File: src/rtl/p4_router_queue_pkg.sv
// Shared types and helpers for the router queue page client: status codes,
// response layout, FSM states and the length-to-page-count arithmetic.
package p4_router_queue_pkg;

  localparam int PAGE_IDX_W = 10;

  typedef logic [PAGE_IDX_W-1:0] page_idx_t;

  typedef enum logic [1:0] {
    QP_OK      = 2'd0,
    QP_NOSPACE = 2'd1,
    QP_BAD     = 2'd2
  } queue_page_status_t;

  typedef struct packed {
    queue_page_status_t status;
    logic [7:0]         pages;
  } pkt_resp_t;

  typedef enum logic [1:0] {
    S_IDLE  = 2'd0,
    S_CHECK = 2'd1,
    S_ALLOC = 2'd2,
    S_RESP  = 2'd3
  } client_state_t;

  // 17-bit so that a 0xFFFF length rounds up without wrapping
  function automatic logic [16:0] pages_for_len(input logic [15:0] len,
                                                input int unsigned page_log);
    logic [16:0] round_up;
    round_up = (17'd1 << page_log) - 17'd1;
    return ({1'b0, len} + round_up) >> page_log;
  endfunction

  function automatic logic [31:0] sat_inc32(input logic [31:0] v);
    if (v == 32'hFFFF_FFFF) begin
      return v;
    end else begin
      return v + 32'd1;
    end
  endfunction

endpackage

File: src/rtl/p4_router_axis_skid_buffer.sv
// Two-entry AXI-stream register slice with a registered tready; sustains one
// beat per cycle and preserves order.
module p4_router_axis_skid_buffer
  import p4_router_queue_pkg::*;
#(
  parameter int WIDTH = 8
) (
  input  logic             clk,
  input  logic             sreset,
  input  logic             i_s_tvalid,
  output logic             o_s_tready,
  input  logic [WIDTH-1:0] i_s_tdata,
  output logic             o_m_tvalid,
  input  logic             i_m_tready,
  output logic [WIDTH-1:0] o_m_tdata
);

  logic [WIDTH-1:0] r_mem [2];
  logic             r_wr_ptr;
  logic             r_rd_ptr;
  logic [1:0]       r_count;
  logic             r_in_rdy;
  logic             w_push;
  logic             w_pop;
  logic [1:0]       w_count_nxt;

  assign w_push = i_s_tvalid && r_in_rdy;
  assign w_pop  = (r_count != 2'd0) && i_m_tready;

  // occupancy after this cycle's push/pop
  always_comb begin
    w_count_nxt = r_count + {1'b0, w_push} - {1'b0, w_pop};
  end

  // pointers, occupancy and the look-ahead ready
  always_ff @(posedge clk) begin
    if (sreset) begin
      r_wr_ptr <= 1'b0;
      r_rd_ptr <= 1'b0;
      r_count  <= 2'd0;
      r_in_rdy <= 1'b1;
    end else begin
      if (w_push) begin
        r_wr_ptr <= ~r_wr_ptr;
      end
      if (w_pop) begin
        r_rd_ptr <= ~r_rd_ptr;
      end
      r_count  <= w_count_nxt;
      r_in_rdy <= (w_count_nxt != 2'd2);
    end
  end

  // storage is not reset; occupancy alone qualifies it
  always_ff @(posedge clk) begin
    if (w_push) begin
      r_mem[r_wr_ptr] <= i_s_tdata;
    end
  end

  assign o_s_tready = r_in_rdy;
  assign o_m_tvalid = (r_count != 2'd0);
  assign o_m_tdata  = r_mem[r_rd_ptr];

endmodule

File: src/rtl/p4_router_queue_page_client.sv
// Client side of the queue MMU: admits packets against the free-page count,
// forwards ceil(len/PAGE_BYTES) MMU pages as a tlast-delimited chain, and
// reports per-packet status. Retired pages return to the MMU via a skid buffer.
module p4_router_queue_page_client
  import p4_router_queue_pkg::*;
#(
  parameter int NUM_PAGES_LOG = 10,
  parameter int PAGE_BYTES    = 256,
  parameter int MTU_BYTES     = 2000,
  parameter int TAG_WIDTH     = 8
) (
  input  logic                     clk,
  input  logic                     sreset,
  input  logic [NUM_PAGES_LOG-1:0] i_num_free_pages,
  input  logic                     i_pkt_req_tvalid,
  output logic                     o_pkt_req_tready,
  input  logic [15:0]              i_pkt_req_tdata,
  input  logic [TAG_WIDTH-1:0]     i_pkt_req_tuser,
  input  logic                     i_page_in_tvalid,
  output logic                     o_page_in_tready,
  input  logic [NUM_PAGES_LOG-1:0] i_page_in_tdata,
  output logic                     o_page_out_tvalid,
  input  logic                     i_page_out_tready,
  output logic [NUM_PAGES_LOG-1:0] o_page_out_tdata,
  output logic [TAG_WIDTH-1:0]     o_page_out_tuser,
  output logic                     o_page_out_tlast,
  output logic                     o_pkt_resp_tvalid,
  input  logic                     i_pkt_resp_tready,
  output logic [9:0]               o_pkt_resp_tdata,
  output logic [TAG_WIDTH-1:0]     o_pkt_resp_tuser,
  input  logic                     i_release_in_tvalid,
  output logic                     o_release_in_tready,
  input  logic [NUM_PAGES_LOG-1:0] i_release_in_tdata,
  output logic                     o_release_out_tvalid,
  input  logic                     i_release_out_tready,
  output logic [NUM_PAGES_LOG-1:0] o_release_out_tdata,
  output logic [31:0]              o_cnt_nospace,
  output logic [31:0]              o_cnt_bad
);

  localparam int unsigned PAGE_LOG = $clog2(PAGE_BYTES);
  localparam logic [15:0] MTU_LEN  = 16'(MTU_BYTES);

  client_state_t          r_state;
  client_state_t          w_next;
  logic [15:0]            r_len;
  logic [TAG_WIDTH-1:0]   r_tag;
  logic [7:0]             r_pages;
  logic [7:0]             r_cnt;
  queue_page_status_t     r_status;
  logic [31:0]            r_cnt_bad;
  logic [31:0]            r_cnt_nospace;
  logic [16:0]            w_pages;
  logic                   w_bad;
  logic                   w_nospace;
  logic                   w_last;
  logic                   w_pg_hs;
  pkt_resp_t              w_resp;

  assign w_pages   = pages_for_len(r_len, PAGE_LOG);
  assign w_bad     = (r_len == 16'd0) || (r_len > MTU_LEN);
  assign w_nospace = (17'(i_num_free_pages) < w_pages);
  assign w_last    = (r_cnt == (r_pages - 8'd1));
  assign w_pg_hs   = (r_state == S_ALLOC) && i_page_in_tvalid && i_page_out_tready;

  // FSM state register
  always_ff @(posedge clk) begin
    if (sreset) begin
      r_state <= S_IDLE;
    end else begin
      r_state <= w_next;
    end
  end

  // next state and handshake controls
  always_comb begin
    w_next            = r_state;
    o_pkt_req_tready  = 1'b0;
    o_page_in_tready  = 1'b0;
    o_page_out_tvalid = 1'b0;
    o_pkt_resp_tvalid = 1'b0;
    case (r_state)
      S_IDLE: begin
        o_pkt_req_tready = !sreset;
        if (i_pkt_req_tvalid) begin
          w_next = S_CHECK;
        end else begin
          w_next = S_IDLE;
        end
      end
      S_CHECK: begin
        if (w_bad || w_nospace) begin
          w_next = S_RESP;
        end else begin
          w_next = S_ALLOC;
        end
      end
      S_ALLOC: begin
        o_page_out_tvalid = i_page_in_tvalid;
        o_page_in_tready  = i_page_out_tready;
        if (w_pg_hs && w_last) begin
          w_next = S_RESP;
        end else begin
          w_next = S_ALLOC;
        end
      end
      S_RESP: begin
        o_pkt_resp_tvalid = 1'b1;
        if (i_pkt_resp_tready) begin
          w_next = S_IDLE;
        end else begin
          w_next = S_RESP;
        end
      end
      default: begin
        w_next = S_IDLE;
      end
    endcase
  end

  // request capture, admission verdict, page counting and reject counters
  always_ff @(posedge clk) begin
    if (sreset) begin
      r_len         <= 16'd0;
      r_tag         <= '0;
      r_pages       <= 8'd0;
      r_cnt         <= 8'd0;
      r_status      <= QP_OK;
      r_cnt_bad     <= 32'd0;
      r_cnt_nospace <= 32'd0;
    end else begin
      case (r_state)
        S_IDLE: begin
          if (i_pkt_req_tvalid) begin
            r_len <= i_pkt_req_tdata;
            r_tag <= i_pkt_req_tuser;
          end
        end
        S_CHECK: begin
          r_cnt <= 8'd0;
          if (w_bad) begin
            r_status  <= QP_BAD;
            r_pages   <= 8'd0;
            r_cnt_bad <= sat_inc32(r_cnt_bad);
          end else if (w_nospace) begin
            r_status      <= QP_NOSPACE;
            r_pages       <= 8'd0;
            r_cnt_nospace <= sat_inc32(r_cnt_nospace);
          end else begin
            r_status <= QP_OK;
            r_pages  <= w_pages[7:0];
          end
        end
        S_ALLOC: begin
          if (w_pg_hs) begin
            r_cnt <= r_cnt + 8'd1;
          end
        end
        default: begin
        end
      endcase
    end
  end

  assign o_page_out_tdata = i_page_in_tdata;
  assign o_page_out_tuser = r_tag;
  assign o_page_out_tlast = w_last;

  assign w_resp           = '{status: r_status, pages: r_pages};
  assign o_pkt_resp_tdata = w_resp;
  assign o_pkt_resp_tuser = r_tag;

  assign o_cnt_bad     = r_cnt_bad;
  assign o_cnt_nospace = r_cnt_nospace;

  p4_router_axis_skid_buffer #(
    .WIDTH (NUM_PAGES_LOG)
  ) u_release_skid (
    .clk        (clk),
    .sreset     (sreset),
    .i_s_tvalid (i_release_in_tvalid),
    .o_s_tready (o_release_in_tready),
    .i_s_tdata  (i_release_in_tdata),
    .o_m_tvalid (o_release_out_tvalid),
    .i_m_tready (i_release_out_tready),
    .o_m_tdata  (o_release_out_tdata)
  );

endmodule

File: config.mk
export PLATFORM = asap7
export DESIGN_NAME = p4_router_queue_page_client
export DESIGN_NICKNAME = d
export VERILOG_FILES = /design/src/rtl/p4_router_queue_pkg.sv /design/src/rtl/p4_router_axis_skid_buffer.sv /design/src/rtl/p4_router_queue_page_client.sv
export SDC_FILE = /design/constraint.sdc
export NUM_CORES = 1
export LEC_CHECK = 0
export BUFFER_PORTS_ARGS = -buffer_cell BUFx2_ASAP7_75t_R
export CAP_MARGIN = 10
export CORE_MARGIN = 1.5
export CORE_UTILIZATION = 56
export CORNER = BC
export CTS_BUF_LIST = BUFx4_ASAP7_75t_R
export DETAILED_ROUTE_END_ITERATION = 10
export PLACE_DENSITY = 0.84
export SLEW_MARGIN = 20
export SYNTH_ARGS = -nofsm -noshare
export SYNTH_HDL_FRONTEND = slang
export SYNTH_SLANG_ARGS = --single-unit
File: constraint.sdc
# times in ps, capacitances in fF
create_clock -name clk -period 735 [get_ports clk]
set_input_delay 147 -clock clk [delete_from_list [all_inputs] [get_ports clk]]
set_output_delay 147 -clock clk [all_outputs]
set_load 1 [all_outputs]
File: asap7_excerpts/config.mk
# Some lines of asap7/config.mk
# A value set with ?= is a default, which the design's own settings replace.
export DONT_USE_CELLS          = *x1p*_ASAP7* *xp*_ASAP7*
export DONT_USE_CELLS          += SDF* ICG*
export IO_PLACER_H             ?= M4
export IO_PLACER_V             ?= M5
export PLACE_DENSITY ?= 0.60
export MIN_ROUTING_LAYER       ?= M2
export MIN_CLK_ROUTING_LAYER   ?= M4
export MAX_ROUTING_LAYER       ?= M7
File: asap7_excerpts/tech.lef
# Some lines of asap7/lef/asap7_tech_1x_201209.lef
LAYER M1
  TYPE ROUTING ;
  DIRECTION VERTICAL ;
  PITCH 0.036 ;
  WIDTH 0.018 ;
END M1
LAYER M2
  TYPE ROUTING ;
  DIRECTION HORIZONTAL ;
  WIDTH 0.018 ;
  PITCH 0.045 0.036 ;
END M2
LAYER M3
  TYPE ROUTING ;
  DIRECTION VERTICAL ;
  PITCH 0.036 ;
  WIDTH 0.018 ;
END M3
LAYER M4
  TYPE ROUTING ;
  DIRECTION HORIZONTAL ;
  PITCH 0.048 ;
  WIDTH 0.024 ;
END M4
LAYER M5
  TYPE ROUTING ;
  DIRECTION VERTICAL ;
  PITCH 0.048 ;
  WIDTH 0.024 ;
END M5
LAYER M6
  TYPE ROUTING ;
  DIRECTION HORIZONTAL ;
  PITCH 0.064 ;
  WIDTH 0.032 ;
END M6
LAYER M7
  TYPE ROUTING ;
  DIRECTION VERTICAL ;
  PITCH 0.064 ;
  WIDTH 0.032 ;
  TYPE ROUTING ;
  DIRECTION VERTICAL ;
END M7
# Some lines of asap7/lef/asap7sc7p5t_28_R_1x_220121a.lef
SITE asap7sc7p5t
  CLASS CORE ;
  SIZE 0.054 BY 0.270 ;
END asap7sc7p5t
File: asap7_excerpts/setRC.tcl
# Some lines of asap7/setRC.tcl
# Resistance in kohm and capacitance in fF, per um of wire. Final timing uses extracted values instead.
set_layer_rc -layer M2 -resistance 4.62311E-02 -capacitance 1.84542E-01
set_layer_rc -layer M3 -resistance 3.63251E-02 -capacitance 1.53955E-01
set_layer_rc -layer M4 -resistance 2.03083E-02 -capacitance 1.89434E-01
set_layer_rc -layer M5 -resistance 1.93005E-02 -capacitance 1.71593E-01
set_layer_rc -layer M6 -resistance 1.18619E-02 -capacitance 1.76146E-01
set_layer_rc -layer M7 -resistance 1.25311E-02 -capacitance 1.47030E-01
set_wire_rc -signal -resistance 3.23151E-02 -capacitance 1.73323E-01
set_wire_rc -clock -resistance 5.13971E-02 -capacitance 1.44549E-01
File: asap7_excerpts/cells.lib
/* Parts of the Liberty data used for synthesis and timing (excerpt, values as in the source). It
   holds, for a selection of cell families, the type with the most instances after synthesis (run
   1). It also covers part of the worst setup path after layout (run 1). Delay tables are given for
   some arcs of that path, cut to the rows and columns near its slews and loads. All files have the
   units and conditions of the first. Other cells, attributes and tables are omitted. */
/* asap7/lib/NLDM/asap7sc7p5t_INVBUF_RVT_FF_nldm_220122.lib.gz */
library (asap7sc7p5t_INVBUF_RVT_FF_nldm_211120) {
  delay_model : table_lookup;
  capacitive_load_unit (1,ff);
  leakage_power_unit : "1pW";
  time_unit : "1ps";
  voltage_unit : "1V";
  nom_temperature : 0;
  nom_voltage : 0.77;
  operating_conditions (PVT_0P77V_0C) {
    process : 1;
    temperature : 0;
    voltage : 0.77;
  }
  lu_table_template (delay_template_7x7_x1) {
    variable_1 : input_net_transition;
    variable_2 : total_output_net_capacitance;
  }
  cell (BUFx2_ASAP7_75t_R) {
    area : 0.0729;
    pin (Y) {
      direction : output;
      function : "A";
      max_capacitance : 92.16;
      timing () {
        related_pin : "A";
        timing_sense : positive_unate;
        timing_type : combinational;
        cell_rise (delay_template_7x7_x1) {
          index_1 ("5, 10");
          index_2 ("1.44, 2.88");
          values ( \
            "12.833, 15.1458", \
            "14.375, 16.6819" \
          );
        }
        cell_fall (delay_template_7x7_x1) {
          index_1 ("5, 10");
          index_2 ("11.52, 23.04, 46.08");
          values ( \
            "26.363, 39.8217, 66.6058", \
            "27.9712, 41.4448, 68.2199" \
          );
        }
      }
    }
    pin (A) {
      direction : input;
      capacitance : 0.577042;
    }
  }
  cell (INVx1_ASAP7_75t_R) {
    area : 0.04374;
    leakage_power () {
      value : 32.6162;
    }
    pin (Y) {
      direction : output;
      function : "!A";
      max_capacitance : 46.08;
    }
    pin (A) {
      direction : input;
      capacitance : 0.683716;
    }
  }
  cell (INVx2_ASAP7_75t_R) {
    area : 0.05832;
    pin (Y) {
      direction : output;
      function : "!A";
      max_capacitance : 92.16;
      timing () {
        related_pin : "A";
        timing_sense : negative_unate;
        timing_type : combinational;
        cell_rise (delay_template_7x7_x1) {
          index_1 ("40, 80, 160, 320");
          index_2 ("1.44, 2.88");
          values ( \
            "10.978, 14.9511", \
            "14.7425, 20.1642", \
            "20.3441, 27.3995", \
            "28.7247, 38.2065" \
          );
        }
      }
    }
    pin (A) {
      direction : input;
      capacitance : 1.32045;
    }
  }
}
/* asap7/lib/NLDM/asap7sc7p5t_SIMPLE_RVT_FF_nldm_211120.lib.gz */
library (asap7sc7p5t_SIMPLE_RVT_FF_nldm_250407) {
  lu_table_template (delay_template_7x7) {
    variable_1 : input_net_transition;
    variable_2 : total_output_net_capacitance;
  }
  cell (AND3x1_ASAP7_75t_R) {
    area : 0.08748;
    pin (Y) {
      direction : output;
      function : "(A * B * C)";
      max_capacitance : 46.08;
      timing () {
        related_pin : "C";
        timing_sense : positive_unate;
        timing_type : combinational;
        cell_rise (delay_template_7x7) {
          index_1 ("10, 20");
          index_2 ("0.72, 1.44");
          values ( \
            "17.804, 20.4043", \
            "19.0026, 21.6116" \
          );
        }
      }
    }
    pin (A) {
      direction : input;
      capacitance : 0.653322;
    }
    pin (B) {
      direction : input;
      capacitance : 0.612447;
    }
    pin (C) {
      direction : input;
      capacitance : 0.645417;
    }
  }
  cell (NAND2x1_ASAP7_75t_R) {
    area : 0.08748;
    cell_leakage_power : 73.0228;
    leakage_power () {
      value : 73.0228;
    }
    pin (Y) {
      direction : output;
      function : "(!A) + (!B)";
      max_capacitance : 46.08;
    }
    pin (A) {
      direction : input;
      capacitance : 1.07898;
    }
    pin (B) {
      direction : input;
      capacitance : 1.08055;
    }
  }
}
/* asap7/lib/NLDM/asap7sc7p5t_SEQ_RVT_FF_nldm_220123.lib */
library (asap7sc7p5t_SEQ_RVT_FF_nldm_220123) {
  cell (DFFHQNx1_ASAP7_75t_R) {
    area : 0.2916;
    leakage_power () {
      value : 150.698;
    }
    pin (QN) {
      direction : output;
      function : "IQN";
      max_capacitance : 46.08;
    }
    pin (CLK) {
      direction : input;
      capacitance : 0.52201;
    }
    pin (D) {
      direction : input;
      capacitance : 0.62135;
    }
    ff (IQN,IQNN) {
      clocked_on : "CLK";
      next_state : "!D";
    }
  }
}
---- Yosys cells after proc, flatten, opt, wreduce, memory -nomap -nowiden ----
Memories as Yosys holds them, arrays and structs flattened. A register that Yosys moved wholly into a read port is not among the register bits.
Cells that the tools add are included.
cells by class
  bitwise gates (word level) .............. 5
  mux-type cells .......................... 19
  equality and inequality tests ........... 8
  add/subtract/negate cells ............... 7
  reductions and logical operators ........ 16
  magnitude comparators ................... 2
operators by type and width
  operator                                              count
  adder 32 x 1 -> 32 bit, second input constant         2
  == test 32 bit, second input constant                 2
  two-way mux 8 bit                                     3
  adder 16 x 8 -> 17 bit, second input constant         1
  > comparator 16 x 11 -> 1 bit, second input constant  1
  zero test 16 bit                                      1
  case mux 8 bit (2 select lines)                       1
  two-way mux 1 bit                                     12
  less-than comparator 10 x 9 -> 1 bit                  1
  adder 8 x 1 -> 8 bit, second input constant           1
  == test 8 bit                                         1
  case mux 2 bit (4 select lines)                       1
  subtractor 8 x 1 -> 8 bit, second input constant      1
  logical AND 1 bit                                     5
  inverter 1 bit                                        5
  == test 2 bit, second input constant                  2
  two-way mux 2 bit                                     2
  != test 2 bit, second input constant                  2
  AND reduction 2 bit                                   2
  AND reduction 4 bit                                   1
  nonzero test 2 bit                                    2
  AND reduction 3 bit                                   1
  adder 2 x 1 -> 2 bit                                  1
  == test 2 x 1 -> 1 bit, second input constant         1
  other kinds (4)                                       5
storage, ports and cells
  RAM bits ................................ 20
  memories kept ........................... 1
  bits in registers ....................... 113
  bits of input ports ..................... 62
  word-level logic and storage cells ...... 70
memories
  name                  depth  width  rd ports  clocked after Yosys merged registers in  write ports  RTL line                          source
  u_release_skid.r_mem  2      10     1         1                                        1            p4_router_axis_skid_buffer.sv:18  logic [WIDTH-1:0] r_mem [2];

---- Longest topological paths before layout ----
Gate-level depths: netlist (run 1).
  depth in word-level cells ............... 6
  mapped depth ............................ 10
  depth with buffers taken out ............ 8

---- Cells and area by module ----
A second synthesis (run 1) with hierarchy kept.
unflattened totals
  cell total of the unflattened synthesis .. 827
  area total of the unflattened synthesis .. 101.681 µm²
by module, submodules not included
  module                       cells each  area an instance (µm²)  times used  sequential area each (µm²)
  p4_router_queue_page_client  695         84.477                  1           30.326
  p4_router_axis_skid_buffer   132         17.204                  1           7.582

---- Worst setup path before layout (run 1) ----
OpenSTA, ideal clock, no wires.
  path kind ............................... in2out
  start ................................... input sreset
  end ..................................... output o_pkt_req_tready
  cell stages on the path ................. 3
  arrival time ............................ 211.2 ps
  setup slack ............................. 376.8 ps
  cells stage by stage .................... INVx1 BUFx2 AND3x1
between the ends
  word-level cells in the longest chain between the ends .. 2
RTL lines
  item                RTL line                           source
  start: declaration  p4_router_queue_page_client.sv:13  input logic sreset,
  zero test 1 bit     p4_router_queue_page_client.sv:84  o_pkt_req_tready = !sreset;
  two-way mux 1 bit   p4_router_queue_page_client.sv:82  case (r_state)
  end: declaration    p4_router_queue_page_client.sv:16  output logic o_pkt_req_tready,
Every way passes these cells.

---- Worst setup path after layout (run 1) ----
Ends and elaborated chain as after synthesis.

---- Cells and area after synthesis (run 1), for the excerpt's cell types ----
instances and area
  cell type                      count  area (µm²)
  DFFHQNx1                       130    37.908
  INVx1                          118    5.161
  NAND2x1                        73     6.386
  BUFx2                          59     4.301
  AND3x1                         55     4.811
  types not in the excerpt (34)  409    44.556
  total                          844    103.124

---- Worst setup path after layout (run 1), arc by arc ----
Extracted parasitics: loads include the wires, and delays are computed at the effective capacitance, not at the whole load.
launch
  path kind ............................... in2out
  input arrival ........................... 147.0 ps
arcs
  cell type  pins  transitions  wire delay to the input (ps)  slew at the input (ps)  output load (fF)  arc delay (ps)
  BUFx2      A->Y  fall->fall   0.0                           0.1                     27.23             36.9
  INVx2      A->Y  fall->rise   9.9                           83.8                    1.40              14.8
  AND3x1     C->Y  rise->rise   0.0                           18.3                    0.64              18.5
  BUFx2      A->Y  rise->rise   0.0                           9.4                     1.20              13.8
end of the path
  arrival time ............................ 241.2 ps
  data required time ...................... 588.0 ps
  setup slack ............................. 346.8 ps

==> results.md, run 1 <==
- For this run, global-route usage on M3 was measured as 0.1691.
- The Yosys warning count is 1.
- The total CTS buffers is 17.
- Synthesis handed over a netlist of around 840 instances.
- Setup violations remaining at the end of the flow were counted as 0.
- The hold violation count in the final report came to 0.
- The number of global-route vias before repair is about 7,000.
- Dividing total power by cell area gives a power density of between 5000 and 6000 nW/um^2.
- The share of the Yosys chip area taken by registers is 0.3676.
- The post-route clock period utilization is 0.5281.
- The worst-case clock buffer depth is 2.
- Counting tap cells, the placed design contains a total of approximately 1,000 instances.
- The primary flip-flop cell chosen by synthesis mapping is DFFHQNx1.
- The detailed router finished its first iteration with roughly 170 violations.
- The die covers roughly 270 sq um.
- The remaining global-route overflow is 0.
- In the global route stage, M4 resource usage came out at 0.03545.
- The count of pins over their slew limit was 0.
- Once detailed placement completed, the half-perimeter wirelength came to 1545 um.
- The fraction of M2 tracks used by global routing is 0.1949.
- Wires add up to about 2000 um.
- The vias after detailed routing is 7,645.
- The clock slew seen by the registers of the worst setup and hold paths is 20 ps.
- Along the worst path, the maximum fanout reaches 23.
- The core region area is 179.3 sq um.
- In the final layout, the share of cells above drive strength 1 is 0.3402.
- At the pin with the least slew margin, the transition time is ~170 ps.
- The count of maximum capacitance violations is 0.
- The final core utilization is 0.6466.
- Setup repair after global routing left no endpoint under its margin.
- Port buffering added 154 buffers.
- Excluding fillers, the count of instances in the completed layout stands at roughly 1,100.
- The design draws between 600 and 700 uW.
- The synthesized area is between 100 and 150 sq um.
- The required time of the worst setup path is approximately 590 ps.
- After routing, the total negative slack on setup checks comes to 0 ps.
- In the routed design, unresolved DRC markers number 0.
- The number of primary I/O pins is approximately 180.
- The number of H-tree levels is 4.
- The clock sink count is between 100 and 150.
- The floorplan step set the die width to between 15 and 20 um.
- The leakage power is roughly 0.07 uW.
- The repair_antennas step left the layout with diodes totalling 0.
- The element type at the critical path start is an input pin.
- The run finished with clean final reports.
- The initial utilization of the core area, before any placement, comes to 0.5751.
- The peak clock frequency supported by timing is between 2000 and 3000 MHz.
- The shortest clock period the worst path allows after layout is 388.2 ps.
- The number of buffers inserted by hold repair at cts is 0.
- The congestion estimate from routability-driven global placement came to ~0.55.
- In this run the worst hold path is classified as reg -> reg.
- The global-route wire length before repair is 3254 um.
- After detailed routing, the average wire length per cell comes to approximately 1.9 um.
- The number of gates resized after CTS was 0.
- Entering global routing, the biggest net connects a little over 90 pins.
- The register-to-register path setup slack is 408 ps.
- A synthesized cell averages 0.1222 sq um.
- Data on the critical path arrives at its endpoint at around 240 ps.
- After detailed routing, the number of vias per cell comes to between 7 and 8.
- The worst-skew pair later-pin latency is roughly 55 ps.
- The worst vdd rail ir drop is around 1500 uV.
- After floorplanning, the core was divided into 49 placement rows.
- Once placement finished, the instance area stood at about 110 sq um.
- The first TritonRoute pass finished after 4 iterations.
- The number of antenna-violating nets in the routed design is 0.
- STA classifies the critical path endpoint as an output port.
- The height of the die is 16.57 um.
- Counting distinct cell types in the post-synthesis netlist gives 39.
- In this run the tightest slew margin relative to its limit is 0.4729.
- The total track usage is 0.08796.
- After the last flow step, the layout net total stands at a little over 1,000.
- In the layout the commonest cells are BUFx2, DFFHQNx1, INVx1.
- The tree is rooted in a BUFx4.
- The worst-case clock skew is around 4.2 ps.
- In this run, synthesis produced a sequential element count of 130.
- The library cell used most frequently in the layout, excluding fill and tap cells, is BUFx2.
- The critical setup path kind is in -> out.
- The highest-utilization routing layer at the global route stage is M2.
- Post-CTS timing repair inserted 0 buffers for setup.
- The design area is around 120 sq um.
- The signed area change from the synthesized netlist to the final layout is 12.43%.
- Counting flops with an async set or reset pin after synthesis yields a share of 0.
- TritonCTS built the clock tree.
## path summary, 6_finish.rpt
check                                  startpoint                 to  cells past startpoint
worst min register to register  o_cnt_nospace[11]  o_cnt_nospace[11]                      1
worst max register to register   o_cnt_nospace[0]  o_cnt_nospace[13]                      9
worst min-delay path            o_cnt_nospace[11]  o_cnt_nospace[11]                      1
worst max-delay path                       sreset   o_pkt_req_tready                      4
## cell usage after synthesis, types with 5 or more instances
master    number  area share
OR4x1         37       0.037
OA21x2        23       0.023
AND3x1        55       0.047
OA211x2       33       0.037
DFFHQNx1     130        0.37
NOR2x1        45       0.038
XOR2x2         6      0.0093
BUFx2         59       0.042
AOI21x1       12       0.014
AO21x1        59       0.050
INVx1        118       0.050
AND2x2        24       0.020
OAI21x1        9       0.010
OA31x2         6       0.013
OR2x2         18       0.015
AND5x1        13       0.015
AND4x1        22       0.022
AO32x1         7      0.0079
XNOR2x2       16       0.025
NAND2x1       73       0.062
OR5x1          5      0.0057
OR3x1         37       0.031
AO31x2         6       0.014
## registers in the layout, summed over array words and instances (netlist names), named ones only
name and count:
o_cnt_bad 32, o_cnt_nospace 32, u_release_skid.r_mem 20, r_len 16, o_page_out_tuser 8, r_cnt 8, r_pages 4, r_state 2
r_status 2, u_release_skid.r_count 2, u_release_skid.o_s_tready 1, u_release_skid.r_rd_ptr 1, u_release_skid.r_wr_ptr 1
## worst max-delay path, stage by stage
cell and delay [ps]:
BUFx2 37, INVx2 15, AND3x1 19, BUFx2 14
## stage by stage
| stage | setup WS (ps) | hold WS, ps |
|---|---|---|
| 2_1_floorplan | 376.8 | 37.01 |
| 3_3_place_gp | 342.4 | 38.39 |
| 3_5_place_dp | 339.7 | 39.42 |
| 4_1_cts | 346.0 | 39.86 |
| 5_1_grt | 342.3 | 40.70 |
| 6_report | 346.8 | 39.43 |
## report_power, final
part	switching [uW]	internal [uW]	leakage, uW	total, uW
logic	64.5	72.4	0.0477	137
clock network	115	68.3	0.00232	184
registers	22.5	294	0.0211	317
## layer usage
metal  vias to the layer above  part of all wire  routed length [um]
M5                           2             0.040                  82
M7                           -                 0                   0
M2                        3988              0.38                 782
M3                         434              0.47                 965
M6                           0                 0                   0
M1                        3103                 -                   -
M4                         118              0.10                 212
## logic make-up (layout without fill, tap and decap cells)
kind of cell,Yosys count,after routing,share of synthesized area
compound gates,168,168,0.1910
xor+xnor,22,22,0.03421
fa+ha+maj,1,1,0.001272
buf+inv,184,307,0.09939
flops,130,130,0.3676
other cells,1,4,0.0004241
simple gates,338,338,0.3061
## final cells by class
type / instances / area [sq um]
tie cells: 4 / 0.1750
clock buffers: 17 / 1.735
inverters: 118 / 5.176
fillers: 989 / 63.38
repair buffers: 157 / 11.61
clock inverters: 15 / 1.560
multi-input cells: 529 / 54.92
flip-flops and latches: 130 / 37.91
well taps: 98 / 2.858
Power figures use the tool's default switching activity.
==> run 2: changes to the inputs <==
==> constraint.sdc (replaced) <==
# times in ps, capacitances in fF
create_clock -name clk -period 390 [get_ports clk]
set_input_delay 78 -clock clk [delete_from_list [all_inputs] [get_ports clk]]
set_output_delay 78 -clock clk [all_outputs]
set_load 1 [all_outputs]
==> run 2 against run 1 <==
Effect of this change:
- hold slack got worse by 7.6 ps
- cell count did not move
- register-to-register slack got worse by 350 ps
- first-iteration DRC count rose by 4.1%
- non-clock buffer count did not move
- clock-buffer cell count rose by 3
- critical path type is now reg -> reg
- wire length fell by 1.2%
==> results.md, run 2 (synthesized netlist as in run 1, its figures left out) <==
- The count of maximum capacitance violations is 0 (unchanged).
- The minimum setup slack after placement is 61.78 ps (was 339.7 ps).
- The hold violation count in the final report is 0 (unchanged).
- The number of H-tree levels is 4 (unchanged).
- The kind of end point of the critical path is a register (was output port).
- The post-layout net count came to 1,019 (unchanged).
- The design area is 115.5 sq um (was 115.9 sq um).
- The proportion of layout cells with a drive suffix above 1 is 0.3402 (unchanged).
- The M4 routed wirelength is 229 um (was 212 um).
- The violation count after the first detailed-routing iteration is 178 (was 171).
- The element type at the critical path start is a register (was input pin).
- Outcome: finished, final reports clean (unchanged).
- The power per cell area came to 10,200 nW/um^2 (was 5496 nW/um^2).
- The clock slew seen by the registers of the worst setup and hold paths is 16 ps (was 20 ps).
- The post-detailed-route via-to-cell ratio is 7.141 (was 7.158).
- The core region area is 179.3 sq um (unchanged).
- The most frequent standard cell in the layout excluding fill and tap cells is BUFx2 (unchanged).
- The class of the tightest hold or removal check is in -> reg (was reg -> reg).
- The final count of negative-setup-slack endpoints is 0 (unchanged).
- The number of global-route vias before repair is 6,876 (was 6,978).
- The DRC violation count after routing is 0 (unchanged).
- The global-route wire length before repair came to 3231 um (was 3254 um).
- The initial core utilization came to 0.5751 (unchanged).
- The number of input and output port buffers inserted was 154 (unchanged).
- The worst vdd rail ir drop is 2684 uV (was 1531 uV).
- Unrepaired setup endpoints after global routing: false (unchanged).
- The clock sink count is 130 (unchanged).
- The signed area change from the synthesized netlist to the final layout came to 11.96% (was 12.43%).
- The worst-case clock skew is 3.591 ps (was 4.170 ps).
- The count of cells resized by post-cts repair is 0 (unchanged).
- In the finished design, the share of the clock period the worst path needs comes to 0.8463.
- The number of antenna-violating nets in the routed design is 0 (unchanged).
- The first-pass iteration count of the detailed router is 4 (unchanged).
- The count of pins over their slew limit is 0 (unchanged).
- The placed wire-length estimate after detailed placement was 1514 um (was 1545 um).
- The transition time at the pin with the least slew margin was 135.6 ps (was 168.7 ps).
- The required time of the worst setup path came to 435 ps (was 588 ps).
- The height of the die is 16.57 um (unchanged).
- The number of buffers inserted by post-CTS setup repair is 0 (unchanged).
- Highest-count cells in the layout ignoring fill and taps: BUFx2, DFFHQNx1, INVx1 (unchanged).
- The leakage power came to 0.07075 uW (was 0.07110 uW).
- The TritonCTS clock tree is built (unchanged).
- The vias after detailed routing is 7,627 (was 7,645).
- The wire length on M2 is 779 um (was 782 um).
- The post-layout worst setup margin is 59.96 ps (was 346.8 ps).
- The sum of negative setup slack is 0 ps (unchanged).
- The tightest hold margin is 31.87 ps (was 39.43 ps).
- The die span in x is 16.57 um (unchanged).
- The worst-skew pair later-pin latency is 54 ps (was 55 ps).
- The placed instance area was 112.6 sq um (about the same).
- The total CTS buffers is 17 (unchanged).
- The clock tree root driver cell is BUFx4 (unchanged).
- The routed design could run at a clock period as short as 330.0 ps.
- The number of placement rows is 49 (unchanged).
- The total wire length came to 2019 um (was 2043 um).
- The overall die area came to 274.6 sq um (unchanged).
- The number of primary I/O pins came to 179 (unchanged).
- The critical setup path kind is reg -> reg (was in -> out).
- The remaining global-route overflow is 0 (unchanged).
- For this run, the top clock speed supported by timing is between 3000 and 4000 MHz.
- The global placement routability congestion came to 0.5641 (was 0.5526).
- The count of antenna diodes in the layout came to 0 (unchanged).
- The maximum number of pins on one net before global-route repair was 91 (unchanged).
- The worst slew slack as a fraction of its limit is 0.5764 (was 0.4729).
- The routed wirelength normalized by instance count is 1.890 um (was 1.913 um).
- The routed length on M3 is 938 um (was 965 um).
- The worst-case clock buffer depth is 2 (unchanged).
- The arrival time of data at the critical path endpoint is 375 ps (was 241 ps).
- The critical-path maximum fanout is 17 (was 23).
- The total track usage is 0.08715 (was 0.08796).
- The number of buffers inserted by hold repair at cts is 0 (unchanged).
run 2: worst max-delay path, cell delays in order (launching register included):
cell and delay [ps]:
DFFHQNx1 50, OR4x1 39, OR3x1 36, OR5x1 47
NOR2x1 22, AOI21x1 37, BUFx3 33, AND4x1 20
NAND2x1 10, OA211x2 23
run 2: per-layer routing:
layer,part of all wire,vias to the layer above,global-route usage
M1,-,3103,-
M2,0.39,3942,0.1938
M3,0.46,468,0.1660
M4,0.11,110,0.03811
M5,0.035,4,0.02795
M6,0,0,0.0002252
M7,0,-,0
run 2: layout make-up:
cell class / count / area (sq um)
clock buffers: 20 / 2.041
clock inverters: 12 / 0.8311
fillers: 1016 / 63.86
inverters: 118 / 5.176
multi-input cells: 529 / 54.92
flip-flops and latches: 130 / 37.91
well taps: 98 / 2.858
tie cells: 4 / 0.1750
repair buffers: 157 / 11.55
run 2: path summary, 6_finish.rpt:
kind | start | end | cells past startpoint | slack, ps
max | o_cnt_nospace[0] | o_cnt_nospace[25] | 9 | 60
min | i_pkt_resp_tready | r_state[1] | 2 | 32
max reg2reg | o_cnt_nospace[0] | o_cnt_nospace[25] | 9 | 60
min reg2reg | o_cnt_nospace[11] | o_cnt_nospace[11] | 1 | 39
run 2: metrics by stage:
stage	util	power, uW	std cells
floorplan	-	834.5	847
global placement	0.6279	869.8	1036
detailed placement	0.6279	872.3	1036
CTS	0.6439	1183	1068
global route	0.6439	1213	1068
finish	0.6439	1178	1068
run 2: where the power goes:
part           switching (uW)  leakage (uW)  internal [uW]
combinational             121        0.0476            135
clock                     189       0.00206            135
sequential               42.2        0.0211            555
